==> src/rtl/ov7670_capture_if.sv <==
`default_nettype none
// ============================================================================
// Module   : ov7670_capture_if
// Purpose  : Frame-buffer write port (strobe, linear address, RGB444 data).
// Revision : 1.0 - initial release
// ============================================================================
interface ov7670_capture_if;
    logic        wr_en;
    logic [18:0] wr_addr;
    logic [11:0] wr_data;

    modport master (output wr_en, output wr_addr, output wr_data);
    modport slave  (input  wr_en, input  wr_addr, input  wr_data);
endinterface
`default_nettype wire

==> src/rtl/ov7670_capture.sv <==
`default_nettype none
// ============================================================================
// Module   : ov7670_capture
// Purpose  : OV7670 RGB444 byte-stream capture into a linear 640-wide frame
//            buffer. Define OV7670_TESTPAT_EN to replace pixel data with an
//            x/y test pattern while keeping camera framing.
// Revision : 1.0 - initial release
// ============================================================================
module ov7670_capture #(
    parameter int H_ACTIVE = 640,
    parameter int V_ACTIVE = 480
) (
    input  wire logic        pixel_clk,
    input  wire logic        rst_n,
    input  wire logic        capture_en,
    input  wire logic        cam_vsync,
    input  wire logic        cam_href,
    input  wire logic [7:0]  cam_data,
    ov7670_capture_if.master wr,
    output logic             frame_done,
    output logic             busy,
    output logic [7:0]       frame_count,
    output logic             line_err
);

    typedef enum logic [1:0] {
        ST_IDLE     = 2'd0,
        ST_WAIT_SOF = 2'd1,
        ST_ACTIVE   = 2'd2
    } state_t;

    localparam logic [9:0] c_cnt_max  = 10'd1023;
    localparam logic [9:0] c_h_active = 10'(H_ACTIVE);
    localparam logic [9:0] c_v_active = 10'(V_ACTIVE);

    state_t      r_state;
    logic        r_vs_d;
    logic        r_href_d;
    logic        r_phase;
    logic [9:0]  r_x;
    logic [9:0]  r_y;
    logic        r_wr_en;
    logic [18:0] r_wr_addr;
    logic [11:0] r_wr_data;
    logic        r_frame_done;
    logic        r_busy;
    logic [7:0]  r_frame_count;
    logic        r_line_err;

    logic        w_sof;
    logic        w_eof;
    logic        w_in_range;
    logic [9:0]  w_x_next;
    logic [9:0]  w_y_next;
    logic [18:0] w_addr;
    logic [11:0] w_pix;

    assign w_sof      = r_vs_d & ~cam_vsync;
    assign w_eof      = ~r_vs_d & cam_vsync;
    assign w_in_range = (r_x < c_h_active) && (r_y < c_v_active);
    assign w_x_next   = (r_x == c_cnt_max) ? r_x : r_x + 10'd1;
    assign w_y_next   = (r_y == c_cnt_max) ? r_y : r_y + 10'd1;
    // y*640 + x as y*512 + y*128 + x
    assign w_addr     = {r_y, 9'd0} + {2'd0, r_y, 7'd0} + {9'd0, r_x};

`ifdef OV7670_TESTPAT_EN
    logic w_unused_data;
    assign w_unused_data = &{1'b0, cam_data};
    assign w_pix = {r_x[7:4], r_y[7:4], r_x[3:0] ^ r_y[3:0]};
`else
    logic [3:0] r_red;
    assign w_pix = {r_red, cam_data};
`endif

    always_ff @(posedge pixel_clk or negedge rst_n) begin
        if (!rst_n) begin
            r_state       <= ST_IDLE;
            r_vs_d        <= 1'b0;
            r_href_d      <= 1'b0;
            r_phase       <= 1'b0;
            r_x           <= '0;
            r_y           <= '0;
            r_wr_en       <= 1'b0;
            r_wr_addr     <= '0;
            r_wr_data     <= '0;
            r_frame_done  <= 1'b0;
            r_busy        <= 1'b0;
            r_frame_count <= '0;
            r_line_err    <= 1'b0;
`ifndef OV7670_TESTPAT_EN
            r_red         <= '0;
`endif
        end else begin
            r_vs_d       <= cam_vsync;
            r_href_d     <= cam_href;
            r_wr_en      <= 1'b0;
            r_frame_done <= 1'b0;
            case (r_state)
                ST_IDLE: begin
                    if (capture_en) begin
                        r_state <= ST_WAIT_SOF;
                        r_busy  <= 1'b1;
                    end
                end
                ST_WAIT_SOF: begin
                    if (w_sof) begin
                        r_state    <= ST_ACTIVE;
                        r_x        <= '0;
                        r_y        <= '0;
                        r_phase    <= 1'b0;
                        r_line_err <= 1'b0;
                    end
                end
                ST_ACTIVE: begin
                    // capture_en is only consulted here, so a running frame always completes
                    if (w_eof) begin
                        r_frame_done  <= 1'b1;
                        r_frame_count <= r_frame_count + 8'd1;
                        if (capture_en) begin
                            r_state <= ST_WAIT_SOF;
                        end else begin
                            r_state <= ST_IDLE;
                            r_busy  <= 1'b0;
                        end
                    end
                    if (cam_href) begin
                        r_phase <= ~r_phase;
                        if (!r_phase) begin
`ifndef OV7670_TESTPAT_EN
                            r_red <= cam_data[3:0];
`endif
                        end else begin
                            if (w_in_range) begin
                                r_wr_en   <= 1'b1;
                                r_wr_addr <= w_addr;
                                r_wr_data <= w_pix;
                            end
                            r_x <= w_x_next;
                        end
                    end else if (r_href_d) begin
                        r_y     <= w_y_next;
                        r_x     <= '0;
                        r_phase <= 1'b0;
                        if (r_phase) begin
                            r_line_err <= 1'b1;
                        end
                    end
                end
                default: begin
                    r_state <= ST_IDLE;
                    r_busy  <= 1'b0;
                end
            endcase
        end
    end

    assign wr.wr_en    = r_wr_en;
    assign wr.wr_addr  = r_wr_addr;
    assign wr.wr_data  = r_wr_data;
    assign frame_done  = r_frame_done;
    assign busy        = r_busy;
    assign frame_count = r_frame_count;
    assign line_err    = r_line_err;

endmodule
`default_nettype wire

==> src/flat_wrapper.sv <==
// flat-port wrapper written by rule: the top's interface ports become plain ports
module ov7670_capture_flat 
#(
    parameter int H_ACTIVE = 640,
    parameter int V_ACTIVE = 480
)
  (pixel_clk, rst_n, capture_en, cam_vsync, cam_href, cam_data, frame_done, busy, frame_count, line_err, wr_wr_en, wr_wr_addr, wr_wr_data);
  ov7670_capture_if wr_i ();
  input  wire logic pixel_clk;
  input  wire logic rst_n;
  input  wire logic capture_en;
  input  wire logic cam_vsync;
  input  wire logic cam_href;
  input  wire logic [7:0] cam_data;
  output logic frame_done;
  output logic busy;
  output logic [7:0] frame_count;
  output logic line_err;
  output wire logic [$bits(wr_i.wr_en)-1:0] wr_wr_en;
  output wire logic [$bits(wr_i.wr_addr)-1:0] wr_wr_addr;
  output wire logic [$bits(wr_i.wr_data)-1:0] wr_wr_data;
  assign wr_wr_en = wr_i.wr_en;
  assign wr_wr_addr = wr_i.wr_addr;
  assign wr_wr_data = wr_i.wr_data;
  ov7670_capture #(.H_ACTIVE(H_ACTIVE), .V_ACTIVE(V_ACTIVE)) u_core (.pixel_clk(pixel_clk), .rst_n(rst_n), .capture_en(capture_en), .cam_vsync(cam_vsync), .cam_href(cam_href), .cam_data(cam_data), .wr(wr_i), .frame_done(frame_done), .busy(busy), .frame_count(frame_count), .line_err(line_err));
endmodule
==> config.mk <==
export PLATFORM = ihp-sg13g2
export DESIGN_NAME = ov7670_capture_flat
export DESIGN_NICKNAME = d
export VERILOG_FILES = /design/src/rtl/ov7670_capture_if.sv /design/src/rtl/ov7670_capture.sv /design/src/flat_wrapper.sv
export SDC_FILE = /design/constraint.sdc
export NUM_CORES = 1
export LEC_CHECK = 0
export ABC_AREA = 0
export BUFFER_PORTS_ARGS = -buffer_cell sg13g2_buf_1
export CORE_MARGIN = 24
export CORE_UTILIZATION = 40
export CTS_BUF_LIST = sg13g2_buf_4
export DETAILED_ROUTE_END_ITERATION = 8
export PLACE_DENSITY_LB_ADDON = 0.3
export REMOVE_ABC_BUFFERS = 1
export SETUP_SLACK_MARGIN = 0.5
export SLEW_MARGIN = 10
export SYNTH_ARGS = -nofsm -noshare
export SYNTH_HDL_FRONTEND = slang
export SYNTH_SLANG_ARGS = --single-unit
export TNS_END_PERCENT = 10
==> constraint.sdc <==
create_clock -name pixel_clk -period 1.5 [get_ports pixel_clk]
set_clock_uncertainty 0.15 [all_clocks]
set_input_delay 0.225 -clock pixel_clk [delete_from_list [all_inputs] [get_ports pixel_clk]]
set_output_delay 0.225 -clock pixel_clk [all_outputs]
set_load 0.05 [all_outputs]
[Word-level counts from Yosys, hierarchy flattened]
Index checks and enable logic that the tools add are counted.
Storage, ports and cells
  register bits: 72
  bits of input ports: 13
  output and inout bits: 43
  logic and storage cells: 87
Operators by class
  add/subtract/negate cells: 5
  order comparisons: 2
  equal/unequal tests: 15
  muxes and demuxes: 33
  bitwise gates (word level): 6
  reductions and logical operators: 12
Operators by type and width (count)
  $mux W10: 8
  $pmux W10 S2: 2
  $add A10 B1 Y10 const B: 2
  $eq A10 B10 Y1 const B: 2
  $add A19 B10 Y19: 1
  $add A19 B17 Y19: 1
  $mux W1: 16
  $reduce_and A5 Y1: 3
  $lt A10 B10 Y1 const B: 1
  $lt A10 B9 Y1 const B: 1
  $reduce_and A3 Y1: 3
  $add A8 B1 Y8 const B: 1
  $ne A2 B1 Y1 const B: 4
  $ne A2 B2 Y1 const B: 4
  $reduce_and A4 Y1: 2
  $mux W2: 3
  $ne A3 B2 Y1 const B: 2
  $pmux W2 S3: 1
  $not A1 Y1: 4
  $pmux W1 S2: 2
  $ne A3 B3 Y1 const B: 1
  $pmux W1 S3: 1
  $and A1 B1 Y1: 2
  $eq A2 B1 Y1 const B: 1
  5 further kinds: 5

[Longest topological paths before layout]
Gate-level depths: netlist of the first run.
  depth in word-level cells: 6
  gate-level depth with buffers: 10
  gate-level depth less buffers: 7

[Worst setup path after synthesis of the first run]
OpenSTA, ideal clock, no wires.
  path kind: flip-flop to flip-flop
  from: reg u_core.r_state[1]
  to: reg u_core.r_wr_data[10] (netlist: u_core.wr.wr_data[10])
  library setup time: 0.123 ns
  arrival time: 1.196 ns
  required time: 1.227 ns
  slack: 0.031 ns
  cell stages (with the launch flop): 10
  buffers on the path: 4
  clock period less this slack: 1.469 ns
  cells stage by stage: dfrbpq_1 > buf_8 > nor2b_2 > buf_2 > nand3_1 > or3_1 > buf_4 > inv_4 > buf_2 > mux2_1
Between the ends
  word-level cells in the longest chain between the ends: 2
RTL lines
  start: declaration: line ov7670_capture.sv:36  | state_t r_state;
  start signal: assignment: line ov7670_capture.sv:77  | r_state <= ST_IDLE;
  start signal: assignment: line ov7670_capture.sv:101  | r_state <= ST_WAIT_SOF;
  start signal: assignment: line ov7670_capture.sv:107  | r_state <= ST_ACTIVE;
  $eq A2 B2 Y1: line ov7670_capture.sv:98  | case (r_state)
  $reduce_and A4 Y1 (no line)
  end signal: assignment: line ov7670_capture.sv:136  | r_wr_data <= w_pix;
  end: declaration: line ov7670_capture.sv:44  | logic [11:0] r_wr_data;
Every way passes these cells.
A chain may end at the register's enable or synchronous reset.

[Worst setup path in the final report of the first run]
  from: reg u_core.r_y[4]
  to: reg u_core.r_wr_addr[16] (netlist: u_core.wr.wr_addr[16])
Between the ends
  word-level cells in the longest chain between the ends: 3
  elaborated cells on any way between the ends: 5
  those cells by class: 2 x add/sub; 1 x order compare; 2 x reduce/logical
RTL lines
  start: declaration: line ov7670_capture.sv:41  | logic [9:0] r_y;
  start signal: assignment: line ov7670_capture.sv:141  | r_y <= w_y_next;
  parallel branches: the longest is 3 deep, another holds $add A19 B17 Y19
  end signal: assignment: line ov7670_capture.sv:135  | r_wr_addr <= w_addr;
  end: declaration: line ov7670_capture.sv:43  | logic [18:0] r_wr_addr;
Parallel ways; which one is timed is not known.

==> results of run 1 <==
==> tightest hold or removal path, stage by stage <==
cell     delay, ns
buf_1         0.07
nor2b_1       0.09
nand2_1       0.04
o21ai_1       0.04
==> placed cells by master, fill, tap and decap left out, types with 3 or more instances in the layout <==
| master | netlist | layout |
|---|---|---|
| mux2_1 | 25 | 25 |
| xnor2_1 | 30 | 30 |
| nand4_1 | 11 | 11 |
| nor3_1 | 9 | 6 |
| nand3b_1 | 5 | 5 |
| buf_2 | 14 | 22 |
| a21oi_2 | 1 | 3 |
| or2_1 | 6 | 6 |
| dlygate4sd3_1 | 0 | 11 |
| nand2_1 | 47 | 45 |
| o21ai_1 | 51 | 51 |
| a21oi_1 | 16 | 14 |
| nor2_1 | 30 | 26 |
| dfrbpq_2 | 0 | 13 |
| inv_1 | 13 | 21 |
| nor2_2 | 3 | 7 |
| buf_4 | 7 | 22 |
| and2_1 | 10 | 10 |
| xor2_1 | 7 | 7 |
| nor3_2 | 0 | 3 |
| nand3_1 | 24 | 24 |
| a22oi_1 | 12 | 12 |
| nand2b_1 | 14 | 14 |
| buf_1 | 12 | 144 |
| a221oi_1 | 8 | 8 |
| buf_8 | 3 | 15 |
| a21o_1 | 6 | 5 |
| nor2b_1 | 6 | 6 |
| or3_1 | 5 | 4 |
| dfrbpq_1 | 72 | 59 |
==> area by class of cell <==
cell class / count / area (um^2) / share of cell area
multi-input cells: 339 / 3650 / 0.387
flip-flops and latches: 72 / 3550 / 0.377
repair buffers: 197 / 1850 / 0.196
clock buffers: 17 / 247 / 0.0262
inverters: 14 / 81.6 / 0.00866
clock inverters: 8 / 43.5 / 0.00462
==> report_power, final <==
part	switching, mW	internal, mW
combinational	1.01	0.640
sequential	0.177	3.18
clock	0.446	0.428
total	1.63	4.25
==> flip-flops by register name, indices dropped and copies added, names as in the netlist <==
signal,count
u_core.line_err,1
u_core.busy,1
u_core.wr.wr_en,1
u_core.r_red,4
u_core.r_state,2
u_core.frame_count,8
u_core.frame_done,1
u_core.r_y,10
u_core.r_vs_d,1
u_core.wr.wr_addr,19
u_core.r_href_d,1
u_core.wr.wr_data,12
u_core.r_phase,1
u_core.r_x,10
==> metal layers <==
metal	global-route usage	wire [um]	vias up	part of all wire
Metal1	-	-	2023	-
Metal2	0.149	8070	1767	0.53
Metal3	0.0936	6750	108	0.44
Metal4	0	539	0	0.035
Metal5	0	0	-	0
==> metrics by stage <==
stage	TNS (ns)	utilization	std cells	hold slack (ns)	area (um^2)
2_1_floorplan	-4.38	-	425	0.107	7180
3_3_place_gp	-0.0212	0.456	567	0.121	8310
3_5_place_dp	-0.0868	0.456	567	0.122	8310
4_1_cts	0	0.503	627	0.00270	9170
5_1_grt	0	0.517	647	0.0584	9420
6_report	0	0.517	647	0.0766	9420
==> kinds of logic (layout without fill, tap and decap cells) <==
logic type             after synthesis  count (layout)
AND/OR/NAND/NOR                    183             183
AO/OA/AOI/OAI                       94              94
flip-flops                          72              72
buffers and inverters               51             236
XOR/XNOR                            37              37
multiplexers                        25              25
==> timing repair <==
action	in CTS	in global routing
pin swaps	32	26
endpoints found under the setup margin	109	109
hold buffers	10	1
hold endpoints to repair	13	1
gates resized for setup	51	22
setup buffers	25	19
==> path summary, 6_finish.rpt <==
path,to,from,slack (ns),depth (start not counted)
max in group asynchronous,u_core.r_y[4]$_DFFE_PN0P_,rst_n,0.71,3
hold / removal,u_core.r_state[0]$_DFFE_PN0P_,cam_vsync,0.08,4
setup / recovery,u_core.wr.wr_addr[16]$_DFFE_PN0P_,u_core.r_y[4]$_DFFE_PN0P_,0.08,8
setup reg to reg,u_core.wr.wr_addr[16]$_DFFE_PN0P_,u_core.r_y[4]$_DFFE_PN0P_,0.08,8
min in group asynchronous,u_core.frame_count[6]$_DFFE_PN0P_,rst_n,0.10,1
hold reg to reg,u_core.frame_count[7]$_DFFE_PN0P_,u_core.frame_count[7]$_DFFE_PN0P_,0.13,1
==> flow_summary.ini, run 1 <==
[route]
via_per_inst = 6.02
drtIter0Drc = 240
totalWireLength_mm = 15.4
wire_per_inst_um = 23.7
drt_pass1_iterations = 4
vias = 3898
drc = 0
ant_nets = 0

[layout]
area_growth_pct = 23.8
layout-drive-gt1-share = 0.148
num_antenna_cells = 0
fillers = 1053
nets = 654

[pwr]
p_per_area_nw_per_um2 = 624
vdd_drop_max_v = 0.00573
finalPower_mw = 5.89
p_leak_nw = 603

[synthesis]
yosysTopAreaCell = dfrbpq_1
synthTopCellsByCount = dfrbpq_1 (72), o21ai_1 (51), nand2_1 (47), nor2_1 (30), xnor2_1 (30)
synthDistinctLibCells = 35
post-synth-top-count-cell = dfrbpq_1
synth-simple-area-share = 0.215
ys.flop_type = dfrbpq_1
synth.area.top_cells = dfrbpq_1 (46%), o21ai_1 (6.1%), mux2_1 (6.0%)
syn_inst = 462
synth_warnings = 1
synth-compound-area-share = 0.124
synthMuxAreaShare = 0.0596
avgSynthCellArea_um2 = 16.5
yosysTopAreaCellShare = 0.463
synth.cell_area_um2 = 7610
synth_xor_xnor_area_share = 0.0706
yosysSeqAreaShare = 0.463
synth_comb_area_leader = simple AND/OR/NAND/NOR gates
synth_seq_cells = 72

[sta]
min_period_over_period = 0.946
rsz0062_at_grt = true
finalSetupViolations = 0
post-route-min-period_ns = 1.42
hold_violations = 0
max_freq_mhz = 705
slew_viol_final = 0
drv_fanout = 1
tightest_slew_ns = 0.239
setup_slack_ns = 0.0811
maxSlewHeadroom = 0.905

[critical_path]
critPathMaxFanout = 7
path_common_cell = a221oi_1
path_buf_inv = 2
startpoint_type = flip-flop
cp_top_family = compound AO/OA/AOI/OAI gates
critical_path_class = flip-flop to flip-flop
cp.arrival_ns = 1.42
endpoint_kind = flip-flop
slowest_delay_ns = 0.23
cp.required_ns = 1.50
crit_chain = buf_1 -> nand2b_1 -> o21ai_1 -> nand3_1 -> a221oi_1 -> buf_2 -> a221oi_1 -> nand3b_1
crit_path_top_delay_cell = dfrbpq_2

[placement]
pre_cts_ws_ns = -0.0388
dp_hpwl_mm = 11.5
gp_congestion = 0.491
io_buffers = 55

[clock_tree]
cts_max_level = 4
insertion_delay_ns = 0.28
clk_path_buf_depth = 2
root_buffer = buf_4
cts_tree = built
clk_pin_slew_worst_paths_ns = 0.04
cts_sinks = 72
cts_buffers = 17

[run_status]
status = complete, but fails checks
failed_checks = max-fanout violations

[floorplanning]
core_area_um2 = 18200
start_util = 0.418
num_rows = 35
taps = 0
die_area_um2 = 34600
dieHeight_um = 186
die_x_um = 186
ios = 56

[run]
drv_cap = 0

[global_route]
grt_max_degree = 17
grt_overflow = 0
grt_pass1_wl_mm = 23.8
grtUsageTotal = 0.0591
grt_pass1_vias = 3880
antenna_found_initial = 0

[min_path]
hold_class = input port to flip-flop
(Power assumes the default switching activity.)
==> run 2, diff against run 1 <==
--- a/config.mk
+++ b/config.mk
@@ -14,6 +14,7 @@
 export PLACE_DENSITY_LB_ADDON = 0.3
 export REMOVE_ABC_BUFFERS = 1
 export SETUP_SLACK_MARGIN = 0.5
+export SKIP_CTS_REPAIR_TIMING = 1
 export SLEW_MARGIN = 10
 export SYNTH_ARGS = -nofsm -noshare
 export SYNTH_HDL_FRONTEND = slang
==> constraint.sdc (replaced) <==
create_clock -name pixel_clk -period 1.5 [get_ports pixel_clk]
set_clock_uncertainty 0.15 [all_clocks]
set_input_delay 0.3 -clock pixel_clk [delete_from_list [all_inputs] [get_ports pixel_clk]]
set_output_delay 0.3 -clock pixel_clk [all_outputs]
set_load 0.05 [all_outputs]
==> run 2 against run 1 <==
The flow still finishes with violations (max-fanout violations). Cell count down 4.6%. Wire length down 3.2%. Critical path depth unchanged. Maximum frequency down 1.7%. Register-to-register slack worse by 0.02 ns. Setup slack worse by 0.025 ns. Core utilization down 2.1 points. First-iteration DRC count down 4.2%. Non-clock buffer count down 30. Sequential share of layout area up 1.5 points. Via count down 3.8%. Global-route usage about the same.
==> flow_summary.ini, run 2 (synthesis gave the netlist of run 1 again) <==
[layout]
fin_cells = 617
fin_util = 0.496
layout-drive-gt1-share = 0.136
final_common_cell = buf_1
area_growth_pct = 18.8
nets = 624
fin_area_um2 = 9040
num_antenna_cells = 0
largest_register_ffs = 19
final_cell_mix = buf_1 (125), dfrbpq_1 (62), o21ai_1 (51)

[route]
via_per_inst = 6.08
wire_per_inst_um = 24.1
ant_nets = 0
totalWireLength_mm = 14.9
drt_pass1_iterations = 5
vias = 3750
drtIter0Drc = 230
drc = 0

[clock_tree]
cts_buffers = 17
cts_max_level = 4
root_buffer = buf_4
cts_tree = built
cts_sinks = 72
insertion_delay_ns = 0.28
clk_pin_slew_worst_paths_ns = 0.05
clk_path_buf_depth = 2

[global_route]
antenna_found_initial = 0
grt_max_degree = 17
grt_overflow = 0
grt_pass1_vias = 3857
grt_pass1_wl_mm = 24.1
grtUsageTotal = 0.0596

[floorplanning]
taps = 0
dieHeight_um = 186
num_rows = 35
core_area_um2 = 18200
ios = 56
start_util = 0.418
die_x_um = 186
die_area_um2 = 34600

[critical_path]
crit_chain = buf_8 -> nand3_1 -> a21oi_1 -> a221oi_1 -> a221oi_1 -> buf_2 -> a221oi_1 -> nand3b_1
cp_top_family = compound AO/OA/AOI/OAI gates
critPathMaxFanout = 8
ff2ff_path_depth = 8
cp.arrival_ns = 1.46
cp.required_ns = 1.51
startpoint_type = flip-flop
path_buf_inv = 2
path_common_cell = a221oi_1
crit_path_top_delay_cell = dfrbpq_2
path_depth = 8
endpoint_kind = flip-flop
slowest_delay_ns = 0.25
critical_path_class = flip-flop to flip-flop

[placement]
placed_area_um2 = 8480
gp_congestion = 0.487
dp.cells = 580
pre_cts_ws_ns = -0.00203
dp_hpwl_mm = 11.8
io_buffers = 55

[pwr]
vdd_drop_max_v = 0.00767
p_per_area_nw_per_um2 = 642
p_leak_nw = 617

[sta]
max_freq_mhz = 693
min_period_over_period = 0.962
setup_slack_ns = 0.0565
rsz0062_at_grt = true
finalSetupViolations = 0
slew_viol_final = 0
hold_violations = 0
drv_fanout = 1
maxSlewHeadroom = 0.900
tightest_slew_ns = 0.250
post-route-min-period_ns = 1.44
whs_ns = 0.0454

[run_status]
failed_checks = max-fanout violations
status = complete, but fails checks

[min_path]
min_path_cells = 2
hold_class = input port to flip-flop

[run]
drv_cap = 0
==> run 2: changes by cell type in the layout (fill, tap and decap cells not counted), moves of 2 or more <==
cell           change
and3_1             +2
and3_2             -2
buf_1             -19
buf_2              +2
buf_8              -4
dfrbpq_1           +3
dfrbpq_2           -3
dlygate4sd3_1     -10
nor2_1             +3
nor2_2             -3
nor3_1             +2
nor3_2             -2
==> run 2: routing by layer <==
| metal | global-route usage | wire length, um | up-vias | part of all wire |
|---|---|---|---|---|
| Metal3 | 0.0973 | 6860 | 67 | 0.46 |
| Metal5 | 0 | 0 | - | 0 |
| Metal2 | 0.146 | 7690 | 1720 | 0.52 |
| Metal4 | 0 | 320 | 0 | 0.022 |
| Metal1 | - | - | 1963 | - |
==> run 2: cell type report <==
class,count,area [um^2]
Fill cell,1083,9180
Multi-Input combinational cell,339,3610
Sequential cell,72,3550
Timing Repair Buffer,167,1520
Clock buffer,17,247
Inverter,14,83.5
Clock inverter,8,43.5
==> run 2: worst paths after layout <==
check / from / endpoint / slack (ns)
max: u_core.r_y[4]$_DFFE_PN0P_ / u_core.wr.wr_addr[16]$_DFFE_PN0P_ / 0.06
min: cam_vsync / u_core.r_vs_d$_DFF_PN0_ / 0.05
max reg2reg: u_core.r_y[4]$_DFFE_PN0P_ / u_core.wr.wr_addr[16]$_DFFE_PN0P_ / 0.06
min reg2reg: u_core.wr.wr_addr[8]$_DFFE_PN0P_ / u_core.wr.wr_addr[8]$_DFFE_PN0P_ / 0.13
max in group asynchronous: rst_n / u_core.wr.wr_data[0]$_DFFE_PN0P_ / 0.50
min in group asynchronous: rst_n / u_core.r_state[0]$_DFFE_PN0P_ / 0.21
==> run 2: where the power goes <==
group          internal [mW]  switching [mW]
sequential              3.18           0.184
combinational          0.568           0.986
clock                  0.428           0.459
==> run 2: worst reg2reg max path: stages, from the launching register on <==
cell and delay [ns]:
dfrbpq_2 0.25, buf_8 0.10, nand3_1 0.08, a21oi_1 0.10, a221oi_1 0.09, a221oi_1 0.22, buf_2 0.14, a221oi_1 0.08
nand3b_1 0.10
==> run 2: through the flow <==
step           setup TNS [ns]  total power, mW
4_1_cts                     0             5.82
3_3_place_gp                0             4.89
2_1_floorplan           -4.38             4.38
6_report                    0             5.81
3_5_place_dp         -0.00203             4.93
5_1_grt                     0             6.09
==> run 3, diff against run 2 <==
--- a/config.mk
+++ b/config.mk
@@ -11,7 +11,7 @@
 export CORE_UTILIZATION = 40
 export CTS_BUF_LIST = sg13g2_buf_4
 export DETAILED_ROUTE_END_ITERATION = 8
-export PLACE_DENSITY_LB_ADDON = 0.3
+export PLACE_DENSITY_LB_ADDON = 0.2
 export REMOVE_ABC_BUFFERS = 1
 export SETUP_SLACK_MARGIN = 0.5
 export SKIP_CTS_REPAIR_TIMING = 1
==> run 3 against run 2 <==
The run still ends with max-fanout violations unresolved. Design area is essentially flat. Cell count grew 1.6%. Worst hold slack gained 0.0022 ns. Wire length shrank 1.1%. Non-clock buffer count grew 10. Sequential cell count is the same. Sequential share of layout area shrank 0.092 points. Sequential power is essentially flat. Count of clock-buffer cells in the layout is the same. Setup slack gained 0.040 ns. Register-to-register slack gained 0.04 ns. Combinational power grew 3%. Largest power group unchanged.
==> flow_summary.ini, run 3 (synthesis gave the netlist of run 1 again) <==
[run_status]
status = complete, but fails checks
failed_checks = max-fanout violations

[layout]
num_antenna_cells = 0
final_common_cell = buf_1
multiInputGateArea_um2 = 3640
largest_register_ffs = 19
fin_area_um2 = 9050
layout-drive-gt1-share = 0.132
area_growth_pct = 18.9
seqCellArea_um2 = 3540
final_cell_mix = buf_1 (140), dfrbpq_1 (65), o21ai_1 (51)
nets = 634
fillers = 1093

[sta]
slew_viol_final = 0
rsz0062_at_grt = true
finalSetupViolations = 0
hold_violations = 0
setup_slack_ns = 0.0968
tightest_slew_ns = 0.241
min_period_over_period = 0.935
maxSlewHeadroom = 0.904
drv_fanout = 1
post-route-min-period_ns = 1.40
fin_tns_setup_ns = 0
max_freq_mhz = 713

[route]
drtIter0Drc = 183
drc = 0
via_per_inst = 5.93
totalWireLength_mm = 14.7
ant_nets = 0
metal2_length_mm = 7.63
route.metal4.wl_um = 239
dr_wl_metal3_mm = 6.84
drt_pass1_iterations = 4
vias = 3720
wire_per_inst_um = 23.5

[critical_path]
reg2reg_slack_ns = 0.1
endpoint_kind = flip-flop
ff2ff_path_depth = 8
startpoint = u_core.r_y[4]$_DFFE_PN0P_
r2r-end = u_core.wr.wr_addr[16]$_DFFE_PN0P_
crit_end = u_core.wr.wr_addr[16]$_DFFE_PN0P_
r2r-start = u_core.r_y[4]$_DFFE_PN0P_
startpoint_type = flip-flop
critPathMaxFanout = 8
cp.required_ns = 1.52
cp.arrival_ns = 1.42
critical_path_class = flip-flop to flip-flop

[floorplanning]
core_area_um2 = 18200
taps = 0
start_util = 0.418
dieHeight_um = 186
num_rows = 35
die_area_um2 = 34600
die_x_um = 186
ios = 56

[min_path]
hold_class = input port to flip-flop

[clock_tree]
cts_tree = built
cts_sinks = 72
clk_path_buf_depth = 2
cts_buffers = 17
clk_pin_slew_worst_paths_ns = 0.05
insertion_delay_ns = 0.28
root_buffer = buf_4
cts_max_level = 4

[global_route]
grt_overflow = 0
grt_pass1_wl_mm = 23.6
grt_max_degree = 17
grt_pass1_vias = 3788
antenna_found_initial = 0
grtUsageTotal = 0.0587

[pwr]
p_per_area_nw_per_um2 = 646
vdd_drop_max_v = 0.00735
p_leak_nw = 615

[placement]
pre_cts_ws_ns = -0.0220
dp_hpwl_mm = 11.6
placed_area_um2 = 8490
gp_congestion = 0.492
io_buffers = 55

[run]
drv_cap = 0
==> run 3: how the worst min path moves through the flow <==
stage / start / end / slack [ns] / cells after the start
5_1_grt: cam_data[4] / u_core.wr.wr_data[4]$_DFFE_PN0P_ / 0.03 / 2
4_1_cts: cam_href / u_core.r_href_d$_DFF_PN0_ / -0.03 / 1
3_3_place_gp: u_core.frame_count[7]$_DFFE_PN0P_ / u_core.frame_count[7]$_DFFE_PN0P_ / 0.12 / 1
2_1_floorplan: u_core.r_x[6]$_DFFE_PN0P_ / u_core.r_x[6]$_DFFE_PN0P_ / 0.13 / 1
6_report: cam_vsync / u_core.r_vs_d$_DFF_PN0_ / 0.05 / 2
3_5_place_dp: u_core.frame_count[7]$_DFFE_PN0P_ / u_core.frame_count[7]$_DFFE_PN0P_ / 0.12 / 1
==> run 3: power breakdown <==
group	internal [mW]	switching, mW
registers	3.18	0.182
logic	0.595	1.00
clock network	0.429	0.467
total	4.20	1.65
==> run 3: layout make-up <==
| class | count | area share |
|---|---|---|
| clock inverter | 8 | 0.00481 |
| multi-input combinational | 339 | 0.402 |
| timing repair buffer | 177 | 0.166 |
| sequential | 72 | 0.391 |
| clock buffer | 17 | 0.0273 |
| inverter | 14 | 0.00902 |
==> run 3: per-layer routing <==
metal,share of wire,track usage,vias to the layer above
Metal2,0.52,0.142,1680
Metal5,0.00027,0,-
Metal4,0.016,0,2
Metal1,-,-,1989
Metal3,0.47,0.0976,49
==> run 3: worst max-delay path: stages (launching register included) <==
cell	delay, ns
dfrbpq_2	0.23
buf_2	0.11
and2_1	0.12
buf_1	0.11
or3_1	0.14
a22oi_1	0.11
nand2_1	0.08
a221oi_1	0.14
nand3b_1	0.10
==> run 3: metrics by stage <==
| step | hold WS (ns) | total power, mW | std cells | utilization |
|---|---|---|---|---|
| floorplan | 0.131 | 4.38 | 425 | - |
| finish | 0.0477 | 5.85 | 627 | 0.497 |
| detailed placement | 0.122 | 4.94 | 590 | 0.466 |
| global route | 0.0270 | 6.14 | 627 | 0.497 |
| global placement | 0.118 | 4.91 | 590 | 0.466 |
| CTS | -0.0292 | 5.85 | 615 | 0.482 |
